**config.mk**
```make
export PLATFORM = ihp-sg13g2
export DESIGN_NAME = pulse_blinker
export DESIGN_NICKNAME = d
export VERILOG_FILES = /design/src/rtl/pulse_blinker.sv
export SDC_FILE = /design/constraint.sdc
export NUM_CORES = 1
export LEC_CHECK = 0
export BUFFER_PORTS_ARGS = -buffer_cell sg13g2_buf_2
export CAP_MARGIN = 10
export CORE_UTILIZATION = 55
export DETAILED_ROUTE_END_ITERATION = 8
export GPL_TIMING_DRIVEN = 0
export HOLD_SLACK_MARGIN = 0.15
export PLACE_DENSITY = 0.87
export SLEW_MARGIN = 20
export SYNTH_ARGS = -nofsm -noshare
export SYNTH_HDL_FRONTEND = slang
export SYNTH_SLANG_ARGS = --single-unit
```
**constraint.sdc**
```tcl
create_clock -name sysclk -period 3.3 [get_ports sysclk]
set_clock_uncertainty 0.2 [all_clocks]
set_input_delay 0.495 -clock sysclk [delete_from_list [all_inputs] [get_ports sysclk]]
set_output_delay 0.495 -clock sysclk [all_outputs]
set_load 0.1 [all_outputs]
```
**src/rtl/pulse_blinker.sv**
```systemverilog
// pulse_blinker: turns single-cycle event pulses into queued, human-visible LED flashes.
// Each flash is ON_TICKS ticks lit followed by OFF_TICKS ticks dark.
module pulse_blinker #(
    parameter int DIV_BITS  = 21,
    parameter int ON_TICKS  = 4,
    parameter int OFF_TICKS = 2,
    parameter int CNT_BITS  = 4
) (
    input  logic                sysclk,
    input  logic                reset,
    input  logic                pulse_in,
    output logic                led,
    output logic                busy,
    output logic [CNT_BITS-1:0] pending,
    output logic                overflow
);
    typedef enum logic [1:0] {IDLE, ON, GAP} state_t;
    state_t              state_q, state_d;
    logic [DIV_BITS-1:0] presc_q, presc_d;
    logic [7:0]          tcnt_q, tcnt_d;
    logic [CNT_BITS-1:0] pend_q, pend_d;
    logic                ovf_q, ovf_d, led_q, led_d;
    logic                tick, moved, to_on, sat;

    always_ff @(posedge sysclk) begin
        if (reset) begin
            state_q <= IDLE;
            presc_q <= '0;
            tcnt_q  <= '0;
            pend_q  <= '0;
            ovf_q   <= 1'b0;
            led_q   <= 1'b0;
        end else begin
            state_q <= state_d;
            presc_q <= presc_d;
            tcnt_q  <= tcnt_d;
            pend_q  <= pend_d;
            ovf_q   <= ovf_d;
            led_q   <= led_d;
        end
    end

    always_comb begin
        tick    = &presc_q;
        state_d = state_q;
        case (state_q)
            IDLE:    state_d = (pend_q != '0) ? ON : IDLE;
            ON:      state_d = (tick && tcnt_q == 8'(ON_TICKS - 1)) ? GAP : ON;
            GAP:     state_d = (tick && tcnt_q == 8'(OFF_TICKS - 1)) ? ((pend_q != '0) ? ON : IDLE) : GAP;
            default: state_d = IDLE;
        endcase
    end

    // Every state change restarts both timers so each interval is phase-aligned.
    always_comb begin
        moved   = state_d != state_q;
        to_on   = moved && state_d == ON;
        sat     = &pend_q;
        presc_d = moved ? '0 : presc_q + 1'b1;
        tcnt_d  = (moved || state_q == IDLE) ? '0 : tcnt_q + 8'(tick);
        pend_d  = (pulse_in && !to_on && !sat) ? pend_q + 1'b1 :
                  (!pulse_in && to_on)         ? pend_q - 1'b1 : pend_q;
        ovf_d   = ovf_q | (pulse_in & ~to_on & sat);
        led_d   = state_d == ON;
    end

    always_comb begin
        led      = led_q;
        busy     = state_q != IDLE;
        pending  = pend_q;
        overflow = ovf_q;
    end
endmodule

```
# After elaboration in Yosys (flattened, before gate mapping)
# Index checks and enable logic that the tools add are counted.
[word_totals]
ff_bits = 37
latch_bits = 0
ramBits = 0
mem_bits_ro = 0
out_inout_bits = 7
word_cells = 44
mem_count = 0
[op_classes]
add_sub_neg = 4
multipliers = 0
div_mod_pow = 0
magnitude_cmp = 0
n_eq_ne = 6
shifts = 0
mux = 6
bitwise_logic = 4
n_reduce_logical = 18
[op_table]
columns = ["operator", "n"]
rows = [
  ["21-bit by 1-bit adder with 21-bit output, second input constant", 1],
  ["21-bit AND reduction", 1],
  ["8-bit by 1-bit adder with 8-bit output", 1],
  ["8-bit by 1-bit equality test with 1-bit output, second input constant", 1],
  ["8-bit by 2-bit equality test with 1-bit output, second input constant", 1],
  ["4-bit 2-to-1 mux", 2],
  ["1-bit logical AND", 6],
  ["2-bit one-hot mux with 3 select lines", 1],
  ["4-bit by 1-bit adder with 4-bit output, second input constant", 1],
  ["2-bit by 1-bit equality test with 1-bit output, second input constant", 2],
  ["2-bit 2-to-1 mux", 2],
  ["4-bit AND reduction", 1],
  ["2-bit nonzero test", 2],
  ["4-bit nonzero test", 1],
  ["2-bit OR reduction", 2],
  ["4-bit by 1-bit subtractor with 4-bit output, second input constant", 1],
  ["1-bit zero test", 3],
  ["1-bit AND", 2],
  ["2-bit equality test, second input constant", 1],
  ["2-bit zero test", 1],
  ["2-bit inequality test", 1],
  ["1-bit logical OR", 1],
  ["1-bit 2-to-1 mux", 1],
  ["1-bit NOT", 1],
  ["1-bit bitwise OR", 1],
]

# Depth between registers and ports, before layout
# Gate-level depths: netlist (run 1).
[depth]
ltp_word = 10
depth_mapped = 9

# Worst setup path before layout (run 1)
# No wires, ideal clock.
[synth_path]
path_type = "reg2reg"
from = "reg presc_q[0]"
to = "reg pend_q[2], in the netlist pending[2]"
setup_time_ns = 0.122
arrival_time_ns = 1.550
required_time_ns = 2.978
path_slack_ns = 1.428
stages_incl_launch_ff = 8
path_buffers = 0
period_less_slack_ns = 1.872
path_cell_list = "dfrbpq_1 nand4_1 nor4_2 and4_1 mux2_2 nor4_1 nand3b_1 nand3_1"
[synth_via]
elab_chain_len = 10
[synth_lines]
columns = ["element", "line", "source"]
rows = [
  ["from (decl)", "19", "logic [DIV_BITS-1:0] presc_q, presc_d;"],
  ["from (signal assigned)", "35", "presc_q <= presc_d;"],
  ["21-bit AND reduction (*)", "44", "tick = &presc_q;"],
  ["1-bit logical AND (on tied branches)", "49, 48", ""],
  ["2-bit 2-to-1 mux (on tied branches)", "49, 48", ""],
  ["2-bit one-hot mux with 3 select lines (*)", "46", "case (state_q)"],
  ["2-bit inequality test or 2-bit by 1-bit equality test with 1-bit output (tied branches)", "56, 57", ""],
  ["1-bit logical AND (*)", "57", "to_on = moved && state_d == ON;"],
  ["1-bit zero test", "61", "pend_d = (pulse_in && !to_on && !sat) ? pend_q + 1'b1 :"],
  ["1-bit logical AND (2 in series)", "61", ""],
  ["4-bit 2-to-1 mux or 2-bit nonzero test (tied branches)", "n/a", ""],
  ["to (signal assigned)", "37", "pend_q <= pend_d;"],
  ["to (decl)", "21", "logic [CNT_BITS-1:0] pend_q, pend_d;"],
]
# Every way passes the cells marked *; elsewhere a longest branch is shown, timed or not.
# A chain may end at the register's enable or synchronous reset.

# Final worst setup path (run 1)
[layout_path]
from = "reg presc_q[2]"
to = "reg presc_q[11]"
[layout_via]
elab_chain_len = 6
[layout_lines]
columns = ["element", "line", "source"]
rows = [
  ["21-bit AND reduction", "44", ""],
  ["1-bit logical AND (on tied branches)", "49, 48", ""],
  ["2-bit 2-to-1 mux (on tied branches)", "49, 48", ""],
  ["2-bit one-hot mux with 3 select lines", "46", ""],
  ["2-bit inequality test", "56", "moved = state_d != state_q;"],
  ["2-bit OR reduction (no source line)", "n/a", ""],
]
# Parallel ways exist; a longest one is shown, timed or not.

==> results of run 1 <==
[repair_timing]
| item | in CTS | in global routing |
|---|---|---|
| hold endpoints to repair | 14 | 0 |
| setup buffers | 0 | 0 |
| setup endpoints to repair | 0 | 0 |
| hold buffers | 14 | 0 |
[layout make-up]
class,count,share of cell area
multi-input cells,152,0.368
plain buffers,5,0.0172
flip-flops and latches,36,0.417
repair buffers,29,0.0833
inverters,13,0.0167
tie cells,36,0.0618
clock buffers,9,0.0309
clock inverters,4,0.00515
[stage by stage]
stage          utilization  setup slack [ps]  hold WS [ps]  instance area [um^2]
2_1_floorplan            -              1430          77.1                  3720
3_3_place_gp         0.638              1160          83.3                  3790
3_5_place_dp         0.646               967          93.7                  3840
4_1_cts              0.710               964           154                  4230
5_1_grt              0.710               731           169                  4230
6_report             0.710               942           152                  4230
[final timing paths]
| path | endpoint |
|---|---|
| max | presc_q[11]$_SDFF_PP0_ |
| min | presc_q[7]$_SDFF_PP0_ |
| max reg2reg | presc_q[11]$_SDFF_PP0_ |
| min reg2reg | presc_q[7]$_SDFF_PP0_ |
[sequential cells by signal, summed over array words and instances (netlist names)]
name,flops
pending,4
presc_q,21
state_q,2
overflow,1
tcnt_q,8
[power by group through the flow]
| stage | Clock [mW] | Combinational (mW) | Sequential, mW |
|---|---|---|---|
| finish | 0.206 | 0.336 | 0.649 |
| global route | 0.228 | 0.359 | 0.652 |
| CTS | 0.211 | 0.333 | 0.649 |
| detailed placement | 0 | 0.318 | 0.657 |
| global placement | 0 | 0.293 | 0.666 |
| floorplan | 0 | 0.180 | 0.731 |
[layout by cell type, fill, tap and decap left out, types with 10 or more instances in the layout]
cell type	synthesis	routed
buf_2	2	10
nand2_1	14	14
xnor2_1	16	16
inv_1	13	17
dfrbpq_1	36	36
nand3_1	10	10
dlygate4sd3_1	0	14
xor2_1	12	12
tiehi	1	36
nor2_1	38	38
[per-layer routing]
| metal | track usage | share of wire | vias to the layer above |
|---|---|---|---|
| Metal5 | 0 | 0.00077 | - |
| Metal1 | - | - | 839 |
| Metal4 | 0 | 0.016 | 2 |
| Metal2 | 0.161 | 0.57 | 672 |
| Metal3 | 0.0949 | 0.41 | 31 |
[critical path: stages, from the launching register on]
cell and delay [ps]:
dfrbpq_1 220, nand4_1 330, nor4_2 260, buf_1 210
and4_1 240, nand2b_1 100, a21o_1 170, or2_1 120
buf_8 90, buf_8 70, buf_1 150, nor2_1 80
[cell families after synthesis]
| kind of cell | after synthesis |
|---|---|
| simple gates | 102 |
| flops | 36 |
| compound gates | 19 |
| buf+inv | 18 |
| xor+xnor | 28 |
| other cells | 1 |
| mux | 3 |
==> reports/metrics.csv, run 1 <==
stage,metric,value,unit
run_status,status,completed,
critical_path,RR Startpoint,presc_q[2]$_SDFF_PP0_,
clock_network,clock buffer depth,2,
critical_path,CP startpoint,presc_q[2]$_SDFF_PP0_,
synth,Mapped Area,3470,um^2
finish,Multi-input gate area,1550,um^2
critical_path,CP Data Required Time,3200,ps
clock_network,total CTS buffers,9,
die,num tapcells,0,
placed_design,Cells after DPL,257,
synth,top-area cell type share of the netlist area,0.509,
clock_network,clock latency on the worst-skew pair,220,ps
synth,Syn Inst Count,207,
die,Ports,10,
clock_network,Clock Pin Slew Worst Setup and Hold Paths,40,ps
synth,largest cells by area after synthesis,"dfrbpq_1 (51%), nor2_1 (8.0%), xnor2_1 (6.7%), xor2_1 (5.0%), nand2_1 (2.9%)",
finish,Ant. Diodes,0,
route,Via density,5.44,
worst_hold_path,worst hold path class,reg -> reg,
die,Initial Util,0.583,
synth,largest family of logic cells by synthesized area,simple AND/OR/NAND/NOR gates,
pwr,Sw Pwr,0.334,mW
finish,Register Area,1760,um^2
synth,most common flop cell mapped by yosys,dfrbpq_1,
synth,XOR/XNOR share of the synthesized area,0.117,
synth,Yosys reg bits,36,
sta,max-fanout violation count,0,
placed_design,hpwl dp,3520,um
sta,share of the clock period used by the worst path,0.715,
clock_network,CTS tree,done,
synth,Post-synth top cells,"nor2_1 (38), dfrbpq_1 (36), xnor2_1 (16)",
finish,"Cell Count, Final, Fillers Out",284,
sta,fin. max-slew vios,0,
critical_path,R2R depth,11,
finish,share of cells above drive strength 1,0.0915,
global_routing,GRT Total Usage,0.0621,
pwr,PwrDens,282,nW/um^2
sta,Final Hold Fails,0,
die,Die Area,13100,um^2
pwr,Leakage,131,nW
critical_path,Worst R2R Setup Slack,940,ps
synth,sequential area share after synthesis,0.509,
sta,measured slew at the worst slew-check pin,364,ps
sta,RSZ-0062 raised after global routing,no,
synth,mux contribution to synthesized area,0.0167,
placed_design,gpl congestion,0.436,
route,DRT iter0 DRCs,93,
critical_path,crit start category,flip-flop,
critical_path,critical path arrival,2260,ps
route,routed len/inst,18.4,um
finish,fill count,266,
global_routing,initial antenna violation count,0,
die,Die Wd,114,um
die,Std-Cell Rows,20,
pwr,Power Internal,0.857,mW
pwr,sequential group share of total power,0.545,
route,WL Metal2,2970,um
clock_network,H-Tree Depth,3,
job,max-cap violation count,0,
route,routed wl Metal3,2160,um
route,Metal4 wire len,85,um
sta,Setup-failing EPs final,0,
clock_network,root buf cell,buf_4,
pwr,Clk pwr share,0.173,
placed_design,PortBufs,8,
route,Via Count,1544,
synth,post-synthesis simple-gate area fraction,0.262,
synth,"count leader, synth",nor2_1,
worst_hold_path,Hold Path Origin,presc_q[7]$_SDFF_PP0_,
clock_network,Post-CTS Resized,0,
die,Die H,114,um
route,1st-pass router iterations,4,
finish,area grow syn2layout,21.9,%
global_routing,gr ovfl total,0,
critical_path,CP Capture Type,flip-flop,
synth,"Distinct cells, synth",30,
die,floorplan core area,5950,um^2
sta,Max-slew headroom,0.855,
route,Detail Route Antenna Nets,0,
finish,Nets,285,
global_routing,largest net degree at the start of global routing,9,
synth,cell taking the most area after synthesis,dfrbpq_1,
clock_network,clock sinks,36,
sta,Final TNS setup,0,ps
global_routing,vias in the first global route,1562,
pwr,maximum vdd drop,1480,uV
sta,crit path time final,2360,ps
pwr,switching portion of total power,0.280,
worst_hold_path,Hold Path Stages,2,
pwr,"Power, Total",1.19,mW
synth,mean area per synthesized cell,16.8,um^2
global_routing,first-pass GRT wire length,8950,um
critical_path,worst-path maximum fanout,8,
route,residual DRC count,0,
critical_path,critical path class,reg -> reg,
sta,FMAX,424,MHz
synth,post-synthesis compound-gate area fraction,0.0518,
pwr,Comb power frac,0.282,
synth,Synth Warn #,1,
route,final WL,5220,um
Note: power is estimated with default switching activity, not from simulation.
==> run 2: changes to the inputs <==
--- a/config.mk
+++ b/config.mk
@@ -5,13 +5,14 @@
 export SDC_FILE = /design/constraint.sdc
 export NUM_CORES = 1
 export LEC_CHECK = 0
+export ABC_AREA = 1
 export BUFFER_PORTS_ARGS = -buffer_cell sg13g2_buf_2
 export CAP_MARGIN = 10
-export CORE_UTILIZATION = 55
+export CORE_UTILIZATION = 53
 export DETAILED_ROUTE_END_ITERATION = 8
 export GPL_TIMING_DRIVEN = 0
 export HOLD_SLACK_MARGIN = 0.15
-export PLACE_DENSITY = 0.87
+export PLACE_DENSITY = 0.88
 export SLEW_MARGIN = 20
 export SYNTH_ARGS = -nofsm -noshare
 export SYNTH_HDL_FRONTEND = slang
==> constraint.sdc (replaced) <==
create_clock -name sysclk -period 2.1 [get_ports sysclk]
set_clock_uncertainty 0.2 [all_clocks]
set_input_delay 0.315 -clock sysclk [delete_from_list [all_inputs] [get_ports sysclk]]
set_output_delay 0.315 -clock sysclk [all_outputs]
set_load 0.1 [all_outputs]
==> run 2 against run 1 <==
Net effect: the run now ends with negative setup slack unresolved; synthesized cell count grew 4.3%; via count grew 68%; highest routed layer unchanged; flip-flop and latch count is the same; sequential share of layout area shrank 8.5 points; synthesized area shrank 6.3%; clock-buffer cell count is the same; cell count grew 48%; fmax shrank 19%; global-route usage grew 4.4 points; total power grew 91%; hold slack gained 13 ps; register-to-register slack lost 1800 ps.
==> reports/metrics.csv, run 2 <==
stage,metric,value,unit,change
run_status,status,"complete, but fails checks",,
run_status,failing checks,negative setup slack,,
finish,area grow syn2layout,64.1,%,
critical_path,CP Capture Type,flip-flop,,
finish,Ant. Diodes,0,,unchanged
die,Std-Cell Rows,20,,unchanged
pwr,sequential group share of total power,0.463,,-0.082
route,Via density,6.17,,+13%
pwr,Clk pwr share,0.157,,-0.016
critical_path,worst-path maximum fanout,7,,-1
sta,Final WS setup,-824,ps,-1770 ps
synth,Synth Warn #,1,,unchanged
placed_design,PortBufs,9,,+1
route,Via Count,2590,,+68%
finish,"commonest non-fill, non-tap cell in the layout",buf_1,,
die,floorplan core area,5880,um^2,-1.2%
sta,WHS,165,ps,+13.3 ps
die,Initial Util,0.552,,-0.0302
critical_path,CP Data Required Time,2010,ps,-1190 ps
sta,Max-slew headroom,0.870,,+0.0153
synth,most common flop cell mapped by yosys,dfrbpq_1,,
synth,Yosys reg bits,36,,unchanged
route,residual DRC count,0,,unchanged
synth,Post-synth top cells,"nor2_1 (40), inv_1 (37), dfrbpq_1 (36)",,
sta,RSZ-0062 raised after global routing,yes,,
sta,Setup-failing EPs final,36,,+36
die,Die Area,12800,um^2,-1.9%
synth,"Distinct cells, synth",23,,-23%
die,Die H,113,um,-0.98%
clock_network,clock sinks,36,,unchanged
placed_design,Cells after DPL,262,,+1.9%
synth,Syn Inst Count,216,,+4.3%
sta,Final Hold Fails,0,,unchanged
finish,Finished Cell Area,5330,um^2,+26%
critical_path,critical path class,reg -> reg,,
pwr,Comb power frac,0.380,,+0.098
sta,measured slew at the worst slew-check pin,326,ps,-38.3 ps
job,max-cap violation count,0,,unchanged
die,num tapcells,0,,unchanged
finish,share of cells above drive strength 1,0.240,,+0.149
finish,Largest register FFs,21,,unchanged
placed_design,hpwl dp,3100,um,-12%
global_routing,initial antenna violation count,0,,unchanged
finish,most frequent cells in the layout,"buf_1 (118), tiehi (36), inv_1 (33), dfrbpq_1 (33), nor2_1 (32)",,
pwr,Sw Pwr,0.786,mW,+140%
placed_design,gpl congestion,0.436,,unchanged
critical_path,critical path arrival,2830,ps,+570 ps
clock_network,Clock Pin Slew Worst Setup and Hold Paths,50,ps,about the same
clock_network,clock latency on the worst-skew pair,240,ps,+20 ps
global_routing,gr ovfl total,0,,unchanged
placed_design,Placed Area,3630,um^2,-5.7%
synth,top-area cell type share of the netlist area,0.543,,+0.0344
synth,Mapped Area,3250,um^2,-6.3%
finish,"Cell Count, Final, Fillers Out",420,,+48%
global_routing,largest net degree at the start of global routing,9,,unchanged
sta,FMAX,342,MHz,-19%
synth,cell taking the most area after synthesis,dfrbpq_1,,
pwr,Leakage,86.7,nW,-34%
global_routing,GRT Total Usage,0.106,,+0.0442
sta,max-fanout violation count,0,,unchanged
route,routed len/inst,28.0,um,+52%
worst_hold_path,worst hold path class,reg -> reg,,
clock_network,clock buffer depth,2,,unchanged
finish,"Most flops, register",presc_q,,
pwr,maximum vdd drop,3630,uV,+150%
route,final WL,11800,um,+130%
sta,fin. max-slew vios,0,,unchanged
synth,sequential area share after synthesis,0.543,,+0.0344
die,Ports,10,,unchanged
sta,share of the clock period used by the worst path,1.39,,+0.678
clock_network,total CTS buffers,9,,unchanged
route,1st-pass router iterations,5,,+1
clock_network,H-Tree Depth,3,,unchanged
pwr,PwrDens,428,nW/um^2,+52%
route,Detail Route Antenna Nets,0,,unchanged
route,DRT iter0 DRCs,332,,+260%
synth,"count leader, synth",nor2_1,,
global_routing,vias in the first global route,2191,,+40%
die,Die Wd,113,um,-0.98%
pwr,"Power, Total",2.28,mW,+91%
finish,Nets,421,,+48%
pwr,Power Internal,1.49,mW,+74%
critical_path,crit start category,flip-flop,,
clock_network,CTS tree,done,,
global_routing,first-pass GRT wire length,14400,um,+61%
pwr,switching portion of total power,0.345,,+0.0646
synth,mean area per synthesized cell,15.0,um^2,-10%
synth,largest cells by area after synthesis,"dfrbpq_1 (54%), nor2_1 (8.9%), nor3_1 (8.1%), inv_1 (6.2%), nand2_1 (3.8%)",,
placed_design,pre-CTS WS,-812,ps,-1780 ps
clock_network,root buf cell,buf_4,,
sta,crit path time final,2920,ps,+566 ps
==> run 2: through the flow <==
stage                     utilization  setup TNS [ps]
after floorplan                     -          -10270
after global placement          0.614          -20160
after detailed placement        0.617          -25160
after CTS                       0.855          -15230
after global routing            0.906          -31720
final                           0.906          -25630
==> run 2: power by group through the flow <==
stage | Sequential [mW] | Combinational (mW) | Clock (mW)
after floorplan | 1.20 | 0.305 | 0
after global placement | 1.06 | 0.530 | 0
after detailed placement | 1.06 | 0.546 | 0
after CTS | 1.05 | 0.711 | 0.329
after global routing | 1.06 | 0.902 | 0.384
final | 1.06 | 0.866 | 0.358
==> run 2: timing repair <==
item	4_1_cts	5_1_grt
endpoints found under the hold margin	20	0
setup buffers	109	38
hold buffers	19	0
resized for setup	41	23
endpoints found under the setup margin	36	36
pin swaps	24	22
==> run 2: critical path, cell delays in order (launching register included) <==
cell and delay [ps]:
dfrbpq_2 210, nand3_1 140, nor3_2 120, nand4_1 200, nor3_2 130, nand4_1 180
nor3_2 130, nand4_1 150, buf_2 120, nor3_2 110, buf_2 120, nand4_1 160
nand2_1 100, nand2_2 100, nand3_1 110, buf_1 120, nand2_2 130, buf_1 110
o21ai_1 110, a21oi_1 60
==> run 2: path summary, 6_finish.rpt <==
| check | from | end | slack [ps] | cells past startpoint |
|---|---|---|---|---|
| setup / recovery | presc_q[2]$_SDFF_PP0_ | pending[2]$_SDFFE_PP0P_ | -820 | 19 |
| hold / removal | tcnt_q[2]$_SDFF_PP0_ | tcnt_q[2]$_SDFF_PP0_ | 170 | 2 |
| setup reg to reg | presc_q[2]$_SDFF_PP0_ | pending[2]$_SDFFE_PP0P_ | -820 | 19 |
| hold reg to reg | tcnt_q[2]$_SDFF_PP0_ | tcnt_q[2]$_SDFF_PP0_ | 170 | 2 |
==> run 2: cell families after synthesis <==
family / share of synthesized area
xor gates and xnor gates: 0.00894
DFF: 0.543
and+or+nand+nor: 0.329
other: 0.00223
buffers and inverters: 0.0749
AOI/OAI and AO/OA: 0.0419
==> run 2: per-layer routing <==
layer / vias to the layer above / share of wire / GRT usage / wire length (um)
Metal5: - / 0.0063 / 0 / 74
Metal4: 15 / 0.20 / 0.0254 / 2320
Metal3: 291 / 0.34 / 0.126 / 3940
Metal2: 1201 / 0.46 / 0.299 / 5430
Metal1: 1083 / - / - / -
==> run 2: final cells by class <==
type,instances,area [um^2]
tie,36,261
sequential,36,1770
clock inverter,4,21.8
clock buffer,9,131
buffer,2,32.7
timing repair buffer,157,1430
fill,140,550
multi-input combinational,137,1460
inverter,39,230
==> run 3: changes to the inputs <==
--- a/config.mk
+++ b/config.mk
@@ -8,11 +8,11 @@
 export ABC_AREA = 1
 export BUFFER_PORTS_ARGS = -buffer_cell sg13g2_buf_2
 export CAP_MARGIN = 10
-export CORE_UTILIZATION = 53
+export CORE_UTILIZATION = 55
 export DETAILED_ROUTE_END_ITERATION = 8
 export GPL_TIMING_DRIVEN = 0
 export HOLD_SLACK_MARGIN = 0.15
-export PLACE_DENSITY = 0.88
+export PLACE_DENSITY = 0.79
 export SLEW_MARGIN = 20
 export SYNTH_ARGS = -nofsm -noshare
 export SYNTH_HDL_FRONTEND = slang
==> constraint.sdc (replaced) <==
create_clock -name sysclk -period 3.3 [get_ports sysclk]
set_clock_uncertainty 0.2 [all_clocks]
set_input_delay 0.495 -clock sysclk [delete_from_list [all_inputs] [get_ports sysclk]]
set_output_delay 0.495 -clock sysclk [all_outputs]
set_load 0.1 [all_outputs]
==> run 3 against run 2 <==
Net effect: the run now ends clean; setup slack gained 1100 ps; largest power group unchanged; highest routed layer is now Metal4; register-to-register slack gained 1100 ps; critical endpoint is now presc_q[4]$_SDFF_PP0_; total power shrank 46%; clock power shrank 44%; via count shrank 42%; die area shrank 2.5%; sequential share of layout area grew 8.3 points; wire length shrank 59%.
==> reports/metrics.csv, run 3 (synthesized netlist as in run 2, its figures left out) <==
stage,metric,value,unit,change
pwr,PwrDens,290,nW/um^2,-32%
global_routing,gr ovfl total,0,,unchanged
route,Via Count,1493,,-42%
route,routed len/inst,15.8,um,-44%
global_routing,GRT Total Usage,0.0593,,-0.0469
sta,crit path time final,3000,ps,+77.7 ps
sta,fin. max-slew vios,0,,unchanged
clock_network,Post-CTS Resized,0,,-100%
sta,measured slew at the worst slew-check pin,216,ps,-110 ps
pwr,maximum vdd drop,2430,uV,-33%
critical_path,critical path arrival,2900,ps,+70 ps
die,floorplan core area,5480,um^2,-6.8%
die,Die H,112,um,-1.3%
sta,share of the clock period used by the worst path,0.910,,-0.483
run_status,status,completed,,
clock_network,clock latency on the worst-skew pair,220,ps,-20 ps
route,1st-pass router iterations,4,,-1
worst_hold_path,worst hold path class,reg -> reg,,
sta,Final TNS setup,0,ps,+25630 ps
die,Std-Cell Rows,19,,-5.0%
finish,Ant. Diodes,0,,unchanged
clock_network,root buf cell,buf_4,,
job,max-cap violation count,0,,unchanged
critical_path,worst-path maximum fanout,8,,+1
clock_network,CTS tree,done,,
global_routing,first-pass GRT wire length,8180,um,-43%
clock_network,H-Tree Depth,3,,unchanged
finish,fill count,253,,+81%
clock_network,clock sinks,36,,unchanged
finish,share of cells above drive strength 1,0.140,,-0.100
clock_network,total CTS buffers,9,,unchanged
finish,Nets,308,,-27%
global_routing,largest net degree at the start of global routing,9,,unchanged
sta,WHS,150,ps,-14.6 ps
sta,Setup-failing EPs final,0,,-100%
finish,"commonest non-fill, non-tap cell in the layout",inv_1,,
finish,Finished Cell Area,4250,um^2,-20%
die,Initial Util,0.593,,+0.0400
placed_design,Cells after DPL,262,,unchanged
finish,most frequent cells in the layout,"inv_1 (41), nor2_1 (40), dfrbpq_1 (36), tiehi (36)",,
route,Via density,4.86,,-21%
sta,max-fanout violation count,0,,unchanged
placed_design,Placed Area,3600,um^2,-0.75%
pwr,Leakage,100,nW,+15%
finish,final core utilization,0.775,,-0.131
clock_network,clock buffer depth,2,,unchanged
placed_design,hpwl dp,3130,um,+0.81%
die,num tapcells,0,,unchanged
route,DRT iter0 DRCs,41,,-88%
placed_design,PortBufs,9,,unchanged
critical_path,critical path class,reg -> reg,,
global_routing,initial antenna violation count,0,,unchanged
finish,"Most flops, register",presc_q,,
sta,Max-slew headroom,0.914,,+0.0439
global_routing,vias in the first global route,1528,,-30%
die,Die Area,12500,um^2,-2.5%
die,Die Wd,112,um,-1.3%
finish,Largest register FFs,21,,unchanged
finish,Multi-input gate area,1230,um^2,-15%
die,Ports,10,,unchanged
route,final WL,4850,um,-59%
sta,Final Hold Fails,0,,unchanged
critical_path,CP Data Required Time,3200,ps,+1190 ps
critical_path,crit start category,flip-flop,,
finish,area grow syn2layout,30.8,%,
route,residual DRC count,0,,unchanged
route,Detail Route Antenna Nets,0,,unchanged
finish,Register Area,1760,um^2,-0.31%
critical_path,CP Capture Type,flip-flop,,
sta,FMAX,333,MHz,-2.6%
sta,RSZ-0062 raised after global routing,no,,
clock_network,Clock Pin Slew Worst Setup and Hold Paths,40,ps,about the same
finish,"Cell Count, Final, Fillers Out",307,,-27%
placed_design,gpl congestion,0.436,,unchanged
run 3: cell count changes in the layout (fill, tap and decap cells not counted), sizes merged:
cell / previous run / this run
buf: 149 / 26
dlygate4sd3: 19 / 29
run 3: metrics by stage:
stage / power, mW / setup WS, ps
6_report: 1.23 / 298
5_1_grt: 1.29 / 11.3
4_1_cts: 1.24 / 296
3_5_place_dp: 1.02 / 308
3_3_place_gp: 1.01 / 498
2_1_floorplan: 0.953 / 835
run 3: power breakdown:
part	internal [mW]	switching [mW]
Sequential	0.641	0.0233
Clock	0.103	0.0979
Combinational	0.120	0.245
Total	0.865	0.366
run 3: per-layer routing:
metal | up-vias | wire length (um) | part of all wire | track usage
Metal5 | - | 0 | 0 | 0
Metal3 | 12 | 1900 | 0.39 | 0.0899
Metal1 | 859 | - | - | -
Metal4 | 0 | 52 | 0.011 | 0
Metal2 | 622 | 2900 | 0.60 | 0.156
run 3: final cells by class:
| type | count | share of cell area |
|---|---|---|
| flip-flops and latches | 36 | 0.415 |
| repair buffers | 43 | 0.140 |
| tie cells | 36 | 0.0615 |
| clock inverters | 4 | 0.00512 |
| multi-input cells | 137 | 0.290 |
| clock buffers | 9 | 0.0307 |
| inverters | 39 | 0.0508 |
| plain buffers | 3 | 0.00640 |
run 3: final timing paths:
kind                           from                endpoint  slack [ps]  cells past startpoint
max           presc_q[1]$_SDFF_PP0_   presc_q[4]$_SDFF_PP0_         300                     23
min          presc_q[11]$_SDFF_PP0_  presc_q[11]$_SDFF_PP0_         150                      2
max reg2reg   presc_q[1]$_SDFF_PP0_   presc_q[4]$_SDFF_PP0_         300                     23
min reg2reg  presc_q[11]$_SDFF_PP0_  presc_q[11]$_SDFF_PP0_         150                      2
run 3: what timing repair did:
action | CTS | global route
endpoints found under the setup margin | 0 | 16
hold endpoints to repair | 29 | 0
hold buffers | 29 | 0
setup buffers | 0 | 3
run 3: worst max-delay path: stages, from the launching register on:
cell      delay [ps]
dfrbpq_1         200
nand3_1          150
nor3_2           150
nand4_1          160
buf_2            120
nor3_2           120
nand4_1          200
nor3_2           160
nand4_1          130
buf_2            110
nor3_2           120
nand2_1           70
inv_1             70
nand2_2           60
inv_2             40
nand2_2           60
nor2_1            70
inv_1             50
nor2_1           100
nand3b_1         100
buf_2             90
buf_2             90
buf_1            170
nor3_1            80
